===== config.mk =====
export PLATFORM = ihp-sg13g2
export DESIGN_NAME = casc_3a_sched
export DESIGN_NICKNAME = d
export VERILOG_FILES = /design/src/rtl/casc_3a_pkg.sv /design/src/rtl/casc_3a_dly.sv /design/src/rtl/casc_3a_sched.sv
export SDC_FILE = /design/constraint.sdc
export NUM_CORES = 1
export LEC_CHECK = 0
export BUFFER_PORTS_ARGS = -buffer_cell sg13g2_buf_4
export CORE_UTILIZATION = 40
export CTS_CLUSTER_DIAMETER = 40
export CTS_CLUSTER_SIZE = 5
export DETAILED_ROUTE_END_ITERATION = 7
export PLACE_DENSITY = 0.71
export SYNTH_ARGS = -nofsm -noshare
export SYNTH_HDL_FRONTEND = slang
export SYNTH_SLANG_ARGS = --single-unit

===== constraint.sdc =====
create_clock -name clock_i -period 1.4 [get_ports clock_i]
set_clock_uncertainty 0.2 [all_clocks]
set_input_delay 0.14 -clock clock_i [delete_from_list [all_inputs] [get_ports clock_i]]
set_output_delay 0.14 -clock clock_i [all_outputs]
set_load 0.005 [all_outputs]

===== src/rtl/casc_3a_pkg.sv =====
`default_nettype none
// ============================================================================
// Module   : casc_3a_pkg
// Purpose  : OPMODE constants, FSM states and the OPMODE selector shared by
//            the cascaded DSP48 MAC sequencer.
// Revision : 1.0
// ============================================================================
package casc_3a_pkg;

  localparam logic [6:0] OPM_M_ZERO = 7'h05;
  localparam logic [6:0] OPM_M_C    = 7'h35;
  localparam logic [6:0] OPM_M_P17  = 7'h65;
  localparam logic [6:0] OPM_IDLE   = 7'h00;

  typedef enum logic [1:0] {
    IDLE  = 2'd0,
    RUN   = 2'd1,
    DRAIN = 2'd2
  } state_t;

  // Row start adds the C word from the previous row, except row 0 which has none.
  function automatic logic [6:0] opm_sel(input logic first_row, input logic first_col);
    if (!first_col)
      return OPM_M_P17;
    else if (first_row)
      return OPM_M_ZERO;
    else
      return OPM_M_C;
  endfunction

endpackage
`default_nettype wire


===== src/rtl/casc_3a_dly.sv =====
`default_nettype none
// ============================================================================
// Module   : casc_3a_dly
// Purpose  : DEPTH-stage, WIDTH-bit shift register, async reset to 0.
// Revision : 1.0
// ============================================================================
module casc_3a_dly #(
  parameter int DEPTH = 1,
  parameter int WIDTH = 1
) (
  input  logic             clk,
  input  logic             rst,
  input  logic [WIDTH-1:0] i_d,
  output logic [WIDTH-1:0] o_q
);

  generate
    if (DEPTH == 0) begin : g_pass
      logic w_unused;
      assign w_unused = clk ^ rst;
      assign o_q = i_d;
    end else begin : g_shift
      logic [DEPTH-1:0][WIDTH-1:0] r_sr;

      always_ff @(posedge clk or posedge rst) begin
        if (rst) begin
          r_sr <= '0;
        end else begin
          r_sr[0] <= i_d;
          for (int k = 1; k < DEPTH; k++)
            r_sr[k] <= r_sr[k-1];
        end
      end

      assign o_q = r_sr[DEPTH-1];
    end
  endgenerate

endmodule
`default_nettype wire


===== src/rtl/casc_3a_sched.sv =====
`default_nettype none
// ============================================================================
// Module   : casc_3a_sched
// Purpose  : Walks the S x S word-product schedule of one cascaded DSP48 MAC
//            slice, issuing operand indices and pipeline-aligned controls.
// Revision : 1.0
// ============================================================================
module casc_3a_sched
  import casc_3a_pkg::*;
#(
  parameter int ABREG = 1,
  parameter int MREG  = 1,
  parameter int S     = 8
) (
  input  logic                 clock_i,
  input  logic                 reset_i,
  input  logic                 start_i,
  output logic                 busy_o,
  output logic                 done_o,
  output logic [$clog2(S)-1:0] a_idx_o,
  output logic [$clog2(S)-1:0] b_idx_o,
  output logic [6:0]           opmode_o,
  output logic                 creg_en_o,
  output logic                 p_valid_o,
  output logic [$clog2(S)-1:0] p_row_o,
  output logic [$clog2(S)-1:0] p_col_o
);

  localparam int             DSP_REG_LEVEL = 1 + ABREG + MREG;
  localparam int             OPM_DLY       = DSP_REG_LEVEL - 2;
  localparam int             IW            = $clog2(S);
  localparam logic [IW-1:0]  C_LAST        = IW'(S - 1);

  state_t          r_state, w_state_nxt;
  logic [IW-1:0]   r_i, r_j, w_i_nxt, w_j_nxt;
  logic            w_run, w_row_end, w_last_issue, w_done;
  logic [6:0]      w_opm_issue;
  logic [2*IW:0]   w_pv_d, w_pv_q;

  always_ff @(posedge clock_i or posedge reset_i) begin
    if (reset_i) begin
      r_state <= IDLE;
      r_i     <= '0;
      r_j     <= '0;
    end else begin
      r_state <= w_state_nxt;
      r_i     <= w_i_nxt;
      r_j     <= w_j_nxt;
    end
  end

  assign w_run        = (r_state == RUN);
  assign w_row_end    = (r_j == C_LAST);
  assign w_last_issue = w_run && w_row_end && (r_i == C_LAST);

  // Counters sit at zero outside RUN, so the index outputs need no masking.
  always_comb begin
    w_state_nxt = r_state;
    w_i_nxt     = '0;
    w_j_nxt     = '0;
    case (r_state)
      IDLE: begin
        if (start_i)
          w_state_nxt = RUN;
      end
      RUN: begin
        if (w_last_issue) begin
          w_state_nxt = DRAIN;
        end else if (w_row_end) begin
          w_i_nxt = r_i + 1'b1;
        end else begin
          w_i_nxt = r_i;
          w_j_nxt = r_j + 1'b1;
        end
      end
      DRAIN: begin
        if (w_done)
          w_state_nxt = start_i ? RUN : IDLE;
      end
      default: w_state_nxt = IDLE;
    endcase
  end

  assign w_opm_issue = w_run ? opm_sel(r_i == '0, r_j == '0) : OPM_IDLE;
  assign w_pv_d      = {w_run, r_i, r_j};

  casc_3a_dly #(
    .DEPTH (OPM_DLY),
    .WIDTH (7)
  ) u_opm_dly (
    .clk (clock_i),
    .rst (reset_i),
    .i_d (w_opm_issue),
    .o_q (opmode_o)
  );

  casc_3a_dly #(
    .DEPTH (DSP_REG_LEVEL),
    .WIDTH (2*IW + 1)
  ) u_pv_dly (
    .clk (clock_i),
    .rst (reset_i),
    .i_d (w_pv_d),
    .o_q (w_pv_q)
  );

  assign p_valid_o = w_pv_q[2*IW];
  assign p_row_o   = w_pv_q[2*IW-1:IW];
  assign p_col_o   = w_pv_q[IW-1:0];

  assign w_done    = (r_state == DRAIN) && p_valid_o && (p_row_o == C_LAST) && (p_col_o == C_LAST);
  assign done_o    = w_done;
  assign busy_o    = (r_state != IDLE);
  assign a_idx_o   = r_i;
  assign b_idx_o   = r_j;
  assign creg_en_o = w_run && w_row_end && (r_i != C_LAST);

endmodule
`default_nettype wire


==> impl_metrics.env, run 1 <==
export IMPL_ys_seq_elements=32
export IMPL_clock_path_buffers=2
export IMPL_insertion_delay_ns=0.21
export IMPL_yosys_warnings=1
export IMPL_slew_violations=0
export IMPL_hold_depth=0
export IMPL_post_cts_resized=0
export IMPL_max_cap_violations=0
export IMPL_path_buf_inv=1
export IMPL_r2r_cells=4
export IMPL_critPathMaxStageDelay_ns=0.26
export IMPL_syn_mean_instance_area_um2=24.2
export IMPL_die_y_um=107
export IMPL_grtUsageTotal_pct=4.27
export IMPL_grt_pass1_vias=721
export IMPL_setup_tns_ns=0
export IMPL_nets=130
export IMPL_path_cells="nand3_1 > nor2_1 > buf_4"
export IMPL_avgRoutedWirePerCell_um=23.5
export IMPL_cts_root_buf="buf_4"
export IMPL_ir_drop_mv=3.90
export IMPL_slowest_stage="dfrbpq_1"
export IMPL_antenna_left=0
export IMPL_crit_family="simple AND/OR/NAND/NOR gates"
export IMPL_fin_crit_sh_pct=90.4
export IMPL_syn_area_um2=2060
export IMPL_worst_slew_pin_slew_ns=0.214
export IMPL_place_area_um2=2360
export IMPL_clkSinkCount=32
export IMPL_slew_headroom_pct=91.5
export IMPL_rows=18
export IMPL_wl_metal3_um=1320
export IMPL_well_tap_count=0
export IMPL_portBuffers=23
export IMPL_grt_pass1_wl_um=4830
export IMPL_critPathRequiredTime_ns=1.06
export IMPL_grt_overflow=0
export IMPL_fin_crit_ns=1.27
export IMPL_syn_instance_count=85
export IMPL_tritoncts="done"
export IMPL_fillCellCount=247
export IMPL_dieArea_um2=11400
export IMPL_worstSetupPathType="reg2out"
export IMPL_path_depth=3
export IMPL_grt_antenna_before_repair=0
export IMPL_first_iter_violations=27
export IMPL_route_metal4_wl_um=23
export IMPL_worstPathMaxFanout=8
export IMPL_critical_path_arrival_ns=0.93
export IMPL_cts_made_buffers=9
export IMPL_drt_total_wl_um=2940
export IMPL_start_kind="flop"
export IMPL_drc=0
export IMPL_power_density_nw_per_um2=597
export IMPL_holdCritPathClass="reg2reg"
export IMPL_power_leakage_uw=0.156
export IMPL_diodes=0
export IMPL_drv_fanout=0
export IMPL_via_per_inst=5.29
export IMPL_cts_htree_levels=3
export IMPL_clock_fmax_ghz=0.790
export IMPL_die_w_um=107
export IMPL_final_cell_area_um2=2690
export IMPL_fp_coreArea_um2=4830
export IMPL_drt_pass1_iter_count=4
export IMPL_drive_gt1_share_pct=28.8
export IMPL_outcome="complete, but fails checks"
export IMPL_endpoint_kind="primary output"
export IMPL_violations="negative hold slack"
export IMPL_dp_hpwl_um=2040
export IMPL_finalHoldViolations=1
export IMPL_yosysSeqAreaShare_pct=76.1
export IMPL_syn2layout_area_growth_pct=30.5
export IMPL_rsz0062_at_grt="false"
export IMPL_start_util_pct=42.6
export IMPL_num_vias=661
export IMPL_hold_ws_ns=-0.00150
export IMPL_wirelength_metal2_um=1600
export IMPL_clk_pin_slew_ns=0.04
export IMPL_grt_max_degree=9
export IMPL_ys_types=21
export IMPL_gp_congestion=0.492
export IMPL_setup_viol=0
export IMPL_ios=26
## what timing repair did
action,CTS,global route
setup buffers,0,0
hold buffers,12,0
hold endpoints to repair,12,0
## state kept, by name, summed over array words and instances, names as in the netlist
name,cells
a_idx_o,3
b_idx_o,3
r_state,2
u_opm_dly.o_q,4
u_pv_dly.g_shift.r_sr,13
u_pv_dly.o_q,7
## worst paths after layout
path | startpoint | end | slack, ns
setup / recovery | b_idx_o[0] | creg_en_o | 0.13
hold / removal | u_pv_dly.g_shift.r_sr[1] | u_pv_dly.g_shift.r_sr[8] | -0.001
setup reg to reg | r_state[1] | r_state[1] | 0.34
hold reg to reg | u_pv_dly.g_shift.r_sr[1] | u_pv_dly.g_shift.r_sr[8] | -0.001
max in group asynchronous | reset_i | u_pv_dly.g_shift.r_sr[13] | 0.65
min in group asynchronous | reset_i | u_pv_dly.g_shift.r_sr[7] | 0.02
## layer usage
layer | global-route usage (%) | up-vias | share of wire (%)
Metal5 | 0 | - | 0
Metal4 | 0 | 0 | 0.78
Metal3 | 6.53 | 4 | 45
Metal2 | 11.1 | 287 | 54
Metal1 | - | 370 | -
## cell usage after synthesis
cell      instances  area share [%]
dfrbpq_1         32              76
buf_1            10             3.5
nor2_1            8             2.8
inv_1             5             1.3
a21oi_1           3             1.3
and4_1            3             2.1
nand2_1           3             1.1
nor3_1            3             1.3
nand2b_1          2            0.88
nand3_1           2            0.88
o21ai_1           2            0.88
xnor2_1           2             1.4
xor2_1            2             1.4
a21o_1            1            0.62
and2_1            1            0.44
and3_1            1            0.62
buf_4             1            0.70
mux2_1            1            0.88
nand2_2           1            0.53
nor3_2            1            0.79
tielo             1            0.35
## layout by cell type (no fill, tap or decap), types with 2 or more instances in the layout
cell type,n
and4_1,3
xor2_1,2
inv_1,5
xnor2_1,2
nand3_1,2
o21ai_1,2
nand2b_1,2
dlygate4sd3_1,12
tielo,2
buf_4,32
buf_1,4
nor2_1,8
nand2_1,3
buf_2,2
a21oi_1,3
nor3_1,3
dfrbpq_1,32
## power by group
group | total (µW) | internal, µW | switching, µW
combinational | 19.7 | 6.90 | 12.8
sequential | 1160 | 1160 | 0
clock | 424 | 234 | 190
total | 1610 | 1400 | 203
## through the flow
stage          hold WS, ns  worst slack (ns)  util, %  instances  power, µW
2_1_floorplan      -0.0164             0.298        -         86       1180
4_1_cts           0.000753             0.129     55.6        125       1620
5_1_grt           0.000229            0.0372     55.6        125       1660
3_5_place_dp       -0.0158             0.354     48.8        104       1190
6_report          -0.00150             0.135     55.6        125       1610
3_3_place_gp       -0.0163             0.365     48.8        104       1190
## cells by family (layout without fill, tap and decap cells)
family / Yosys count / count (layout) / share of synthesized area, %
XOR/XNOR: 4 / 4 / 2.82
buffers and inverters: 16 / 55 / 5.55
AO/OA/AOI/OAI: 6 / 6 / 2.82
other: 1 / 2 / 0.352
flip-flops: 32 / 32 / 76.1
multiplexers: 1 / 1 / 0.881
AND/OR/NAND/NOR: 25 / 25 / 11.5
## cell type report
cell class	instances	area (µm²)	area share (%)
tie	2	14.5	0.540
inverter	5	27.2	1.01
multi-input combinational	36	370	13.8
clock buffer	9	131	4.86
timing repair buffer	41	577	21.5
sequential	32	1570	58.3
Note: power is estimated with default switching activity, not from simulation.
==> inputs of run 2 (changes only) <==
Settings changed: ABC_AREA set to 1.
==> run 2 against run 1 <==
Net effect: the flow now finishes without violations; clock-buffer cell count unchanged; die area increased by 0.41%; core utilization increased by 0.15 points; clock power about the same; synthesized area increased by 0.62%; highest routed layer unchanged.
==> impl_metrics.env, run 2 <==
export IMPL_rsz0062_at_grt="false"
export IMPL_clkSinkCount=32
export IMPL_drt_total_wl_um=2990
export IMPL_clkPwrFrac_pct=26.3
export IMPL_worstPathMaxFanout=6
export IMPL_power_leakage_uw=0.156
export IMPL_yosysSeqAreaShare_pct=75.7
export IMPL_largest_register="u_pv_dly.g_shift.r_sr"
export IMPL_pwr_share_seq_pct=72.6
export IMPL_outcome="completed"
export IMPL_r2r_cells=5
export IMPL_worst_slew_pin_slew_ns=0.228
export IMPL_tritoncts="done"
export IMPL_r2r_end="r_state[0]"
export IMPL_combPwrFrac_pct=1.1
export IMPL_multi_input_comb_area_um2=352
export IMPL_post_cts_resized=0
export IMPL_holdCritPathClass="in2async"
export IMPL_slew_violations=0
export IMPL_first_iter_violations=22
export IMPL_drv_fanout=0
export IMPL_nets=141
export IMPL_finalHoldViolations=0
export IMPL_dieArea_um2=11400
export IMPL_yosysTopAreaCell="dfrbpq_1"
export IMPL_synth_common_cells="dfrbpq_1, nand2_1, buf_1, inv_1, a21oi_1"
export IMPL_grt_overflow=0
export IMPL_fin_crit_sh_pct=89.1
export IMPL_power_density_nw_per_um2=590
export IMPL_well_tap_count=0
export IMPL_ys_flop_type="dfrbpq_1"
export IMPL_switching_power_uw=200
export IMPL_grtUsageTotal_pct=4.18
export IMPL_grt_antenna_before_repair=0
export IMPL_slowest_stage="dfrbpq_1"
export IMPL_syn_instance_count=96
export IMPL_cts_made_buffers=9
export IMPL_die_y_um=107
export IMPL_grt_pass1_vias=763
export IMPL_path_buf_inv=2
export IMPL_pre_cts_slack_ns=0.320
export IMPL_grt_max_degree=9
export IMPL_place_area_um2=2370
export IMPL_portBuffers=23
export IMPL_max_cap_violations=0
export IMPL_via_per_inst=5.36
export IMPL_clock_path_buffers=2
export IMPL_regArea_um2=1570
export IMPL_synth_top_area_share_pct=75.7
export IMPL_fin_cells=136
export IMPL_critPathRequiredTime_ns=1.06
export IMPL_ys_types=17
export IMPL_cts_root_buf="buf_4"
export IMPL_antenna_left=0
export IMPL_critPathMaxStageDelay_ns=0.21
export IMPL_r2r_start="b_idx_o[0]"
export IMPL_start_util_pct=42.6
export IMPL_endpoint_kind="primary output"
export IMPL_path_depth=5
export IMPL_drc=0
export IMPL_synth_most_common_cell="dfrbpq_1"
export IMPL_syn_area_um2=2070
export IMPL_avgRoutedWirePerCell_um=22.0
export IMPL_yosys_warnings=1
export IMPL_swShare_pct=12.5
export IMPL_critical_path_arrival_ns=0.91
export IMPL_rows=18
export IMPL_ys_seq_elements=32
export IMPL_gp_congestion=0.486
export IMPL_drive_gt1_share_pct=26.5
export IMPL_clk_pin_slew_ns=0.04
export IMPL_cell_internal_pwr_uw=1400
export IMPL_start_kind="flop"
export IMPL_fp_coreArea_um2=4870
export IMPL_synthTopCellsByArea="dfrbpq_1, nand2_1, buf_1, a21oi_1, inv_1"
export IMPL_worstSetupPathType="reg2out"
export IMPL_setup_tns_ns=0
export IMPL_final_cell_area_um2=2710
export IMPL_num_vias=729
export IMPL_drt_pass1_iter_count=4
export IMPL_slew_headroom_pct=90.9
export IMPL_power_uw=1600
export IMPL_dp_hpwl_um=2110
export IMPL_fillCellCount=250
export IMPL_grt_pass1_wl_um=4750
export IMPL_fin_crit_ns=1.25
export IMPL_final_cell_mix="dfrbpq_1, buf_4, dlygate4sd3_1"
export IMPL_largest_register_ffs=13
export IMPL_syn_mean_instance_area_um2=21.6
export IMPL_path_cells="inv_4 > nor2_2 > nand2_1 > nor2_1 > buf_4"
export IMPL_setup_viol=0
export IMPL_clock_fmax_ghz=0.802
export IMPL_cts_htree_levels=3
export IMPL_ff2ff_setup_slack_ns=0.30
export IMPL_diodes=0
export IMPL_crit_family="simple AND/OR/NAND/NOR gates"
export IMPL_die_w_um=107
export IMPL_insertion_delay_ns=0.21
export IMPL_fin_ws_ns=0.153
export IMPL_post_cts_setup_buffer_count=0
export IMPL_ir_drop_mv=1.63
export IMPL_dpl_cell_count=114
export IMPL_syn2layout_area_growth_pct=30.9
export IMPL_ios=26
run 2: timing repair:
| item | CTS | global route |
|---|---|---|
| hold endpoints to repair | 13 | 0 |
| endpoints found under the setup margin | 0 | 0 |
| hold buffers | 13 | 0 |
run 2: layer usage:
metal   global-route usage [%]  vias to the layer above  wire length [µm]
Metal3                    6.22                       16              1310
Metal1                       -                      399                 -
Metal2                    11.1                      314              1620
Metal5                       0                        -                 0
Metal4                       0                        0                57
run 2: worst max path at each step:
| stage | to | from |
|---|---|---|
| floorplan | a_idx_o[0] | reset_i |
| global placement | r_state[0] | b_idx_o[1] |
| detailed placement | r_state[0] | b_idx_o[0] |
| CTS | creg_en_o | r_state[0] |
| global route | creg_en_o | r_state[0] |
| finish | creg_en_o | r_state[0] |
run 2: cell families (layout without fill, tap and decap cells):
logic type | count (synthesis) | in the layout | synth area share, %
compound gates | 10 | 10 | 4.38
buf+inv | 22 | 61 | 7.01
flops | 32 | 32 | 75.7
other cells | 1 | 2 | 0.350
simple gates | 31 | 31 | 12.6
run 2: cell type report:
cell class	instances	share of cell area, %
flip-flops and latches	32	57.8
repair buffers	40	21.2
multi-input cells	41	13.0
clock buffers	9	4.82
inverters	12	2.68
tie cells	2	0.535
run 2: power groups by stage:
stage | combinational [µW] | clock (µW) | sequential [µW]
2_1_floorplan | 10.5 | 0 | 1170
3_3_place_gp | 17.2 | 0 | 1170
3_5_place_dp | 17.5 | 0 | 1170
4_1_cts | 17.5 | 435 | 1160
5_1_grt | 19.8 | 472 | 1160
6_report | 17.4 | 421 | 1160
run 2: through the flow:
step / utilization, % / hold slack, ns
after floorplan: - / -0.0164
after global placement: 48.7 / -0.0162
after detailed placement: 48.7 / -0.0158
after CTS: 55.7 / 0.000166
after global routing: 55.7 / 0.00814
final: 55.7 / 0.00914
==> inputs of run 3 (changes only) <==
Settings changed: ABC_AREA 1 to unset, PLACE_DENSITY 0.71 to 0.73.
Clock period 1.4 ns to 1.1 ns, I/O delays scaled along.
==> run 3 against run 2 <==
Net effect: the run now ends with negative hold slack, negative setup slack unresolved; die area is 0.41% lower; clock-buffer cell count did not move; clock power rose by 26%; sequential cell count did not move; via count fell by 6.6%; critical path type unchanged; critical endpoint is now done_o; highest routed layer is now Metal3.
==> impl_metrics.env, run 3 (synthesis results as in run 1) <==
export IMPL_antenna_left=0
export IMPL_grt_pass1_wl_um=4900
export IMPL_grtUsageTotal_pct=4.27
export IMPL_die_y_um=107
export IMPL_fp_coreArea_um2=4830
export IMPL_critPathLaunch="u_pv_dly.o_q[1]"
export IMPL_drt_total_wl_um=3050
export IMPL_cp_common_cell="and4_1"
export IMPL_tritoncts="done"
export IMPL_ir_drop_mv=4.78
export IMPL_portBuffers=23
export IMPL_cts_made_buffers=9
export IMPL_route_metal4_wl_um=0
export IMPL_insertion_delay_ns=0.21
export IMPL_wl_metal3_um=1400
export IMPL_r2r_end="r_state[0]"
export IMPL_well_tap_count=0
export IMPL_worstSetupPathType="reg2out"
export IMPL_finalHoldViolations=1
export IMPL_violations="negative hold slack, negative setup slack"
export IMPL_start_kind="flop"
export IMPL_syn2layout_area_growth_pct=33.3
export IMPL_pre_cts_slack_ns=0.0400
export IMPL_avgRoutedWirePerCell_um=23.1
export IMPL_fin_crit_sh_pct=102
export IMPL_critPathMaxStageDelay_ns=0.18
export IMPL_fin_crit_ns=1.13
export IMPL_power_density_nw_per_um2=743
export IMPL_ff2ff_setup_slack_ns=0.07
export IMPL_slowest_stage="dfrbpq_1"
export IMPL_largest_register="u_pv_dly.g_shift.r_sr"
export IMPL_cts_htree_levels=3
export IMPL_dp_hpwl_um=2120
export IMPL_rsz0062_at_grt="true"
export IMPL_drv_fanout=0
export IMPL_setup_viol=1
export IMPL_worstSetupEndpoint="done_o"
export IMPL_nets=137
export IMPL_dieArea_um2=11400
export IMPL_critPathRequiredTime_ns=0.79
export IMPL_diodes=0
export IMPL_slew_violations=0
export IMPL_power_leakage_uw=0.151
export IMPL_clk_pin_slew_ns=0.03
export IMPL_final_common_cell="buf_4"
export IMPL_clock_path_buffers=2
export IMPL_start_util_pct=42.6
export IMPL_rows=18
export IMPL_critical_path_arrival_ns=0.82
export IMPL_fillCellCount=260
export IMPL_drt_pass1_iter_count=3
export IMPL_cts_root_buf="buf_4"
export IMPL_via_per_inst=5.16
export IMPL_fin_ws_ns=-0.0258
export IMPL_drive_gt1_share_pct=34.8
export IMPL_grt_max_degree=9
export IMPL_worst_slew_pin_slew_ns=0.197
export IMPL_r2r_start="b_idx_o[0]"
export IMPL_max_cap_violations=0
export IMPL_path_cells="and4_1 > and4_1 > buf_8"
export IMPL_worstPathMaxFanout=2
export IMPL_ios=26
export IMPL_num_vias=681
export IMPL_grt_pass1_vias=772
export IMPL_utilization_pct=56.8
export IMPL_final_cell_mix="buf_4, dfrbpq_1, buf_1"
export IMPL_slew_headroom_pct=92.1
export IMPL_grt_overflow=0
export IMPL_endpoint_kind="primary output"
export IMPL_hold_depth=0
export IMPL_die_w_um=107
export IMPL_clkSinkCount=32
export IMPL_drc=0
export IMPL_holdCritPathClass="reg2reg"
export IMPL_r2r_cells=4
export IMPL_worstHoldStart="u_pv_dly.g_shift.r_sr[7]"
export IMPL_outcome="complete, but fails checks"
export IMPL_first_iter_violations=15
export IMPL_wirelength_metal2_um=1650
export IMPL_clock_fmax_ghz=0.888
export IMPL_hold_ws_ns=-0.000140
export IMPL_largest_register_ffs=13
export IMPL_grt_antenna_before_repair=0
export IMPL_gp_congestion=0.498
==> run 3: cell count changes in the layout (fill, tap and decap cells not counted), moves of 3 or more <==
cell,delta
buf_1,+12
nand2_1,-9
dfrbpq_1,-8
dfrbpq_2,+8
inv_1,-6
a21oi_1,-4
dlygate4sd3_1,-4
nand3_1,-3
nor2b_1,-3
==> run 3: layout make-up <==
class                   count  area, µm²  share of cell area (%)
clock buffers               9        131                    4.76
inverters                   5       29.0                    1.06
multi-input cells          36        383                    13.9
flip-flops and latches     32       1580                    57.6
tie cells                   2       14.5                   0.529
repair buffers             48        606                    22.1
==> run 3: through the flow <==
step                total power (µW)  std cells  instance area (µm²)  setup TNS [ns]
floorplan                       1500         86                 2070               0
global placement                1510        107                 2380               0
detailed placement              1520        107                 2380               0
finish                          2040        132                 2750         -0.0258
global route                    2100        132                 2750          -0.133
CTS                             2050        130                 2710         -0.0200
==> run 3: worst min-delay path by stage <==
stage and endpoint:
2_1_floorplan u_pv_dly.g_shift.r_sr[10], 3_3_place_gp u_pv_dly.g_shift.r_sr[12], 4_1_cts u_pv_dly.o_q[5], 5_1_grt u_pv_dly.o_q[3], 6_report u_pv_dly.o_q[0], 3_5_place_dp u_pv_dly.g_shift.r_sr[10]
==> run 3: layer usage <==
| metal | track usage, % | part of all wire (%) | vias up |
|---|---|---|---|
| Metal4 | 0 | 0 | 0 |
| Metal3 | 7.32 | 46 | 0 |
| Metal2 | 10.1 | 54 | 292 |
| Metal5 | 0 | 0 | - |
| Metal1 | - | - | 389 |
==> run 3: worst max-delay path: cells and delay by family (launching register included) <==
kind                   cells  cell delay [ns]
buffers and inverters      1             0.08
and+or+nand+nor            2             0.35
DFF                        1             0.18
==> run 3: power by group <==
part           total [µW]  internal (µW)  switching [µW]
Sequential           1480           1480               0
Combinational        25.9           9.05            16.8
Clock                 532            298             234
==> run 3: what timing repair did <==
| item | in CTS | in global routing |
|---|---|---|
| pin swaps | 5 | 5 |
| resized for setup | 6 | 7 |
| hold buffers | 9 | 0 |
| hold endpoints to repair | 9 | 0 |
| setup buffers | 5 | 2 |
| endpoints found under the setup margin | 2 | 4 |
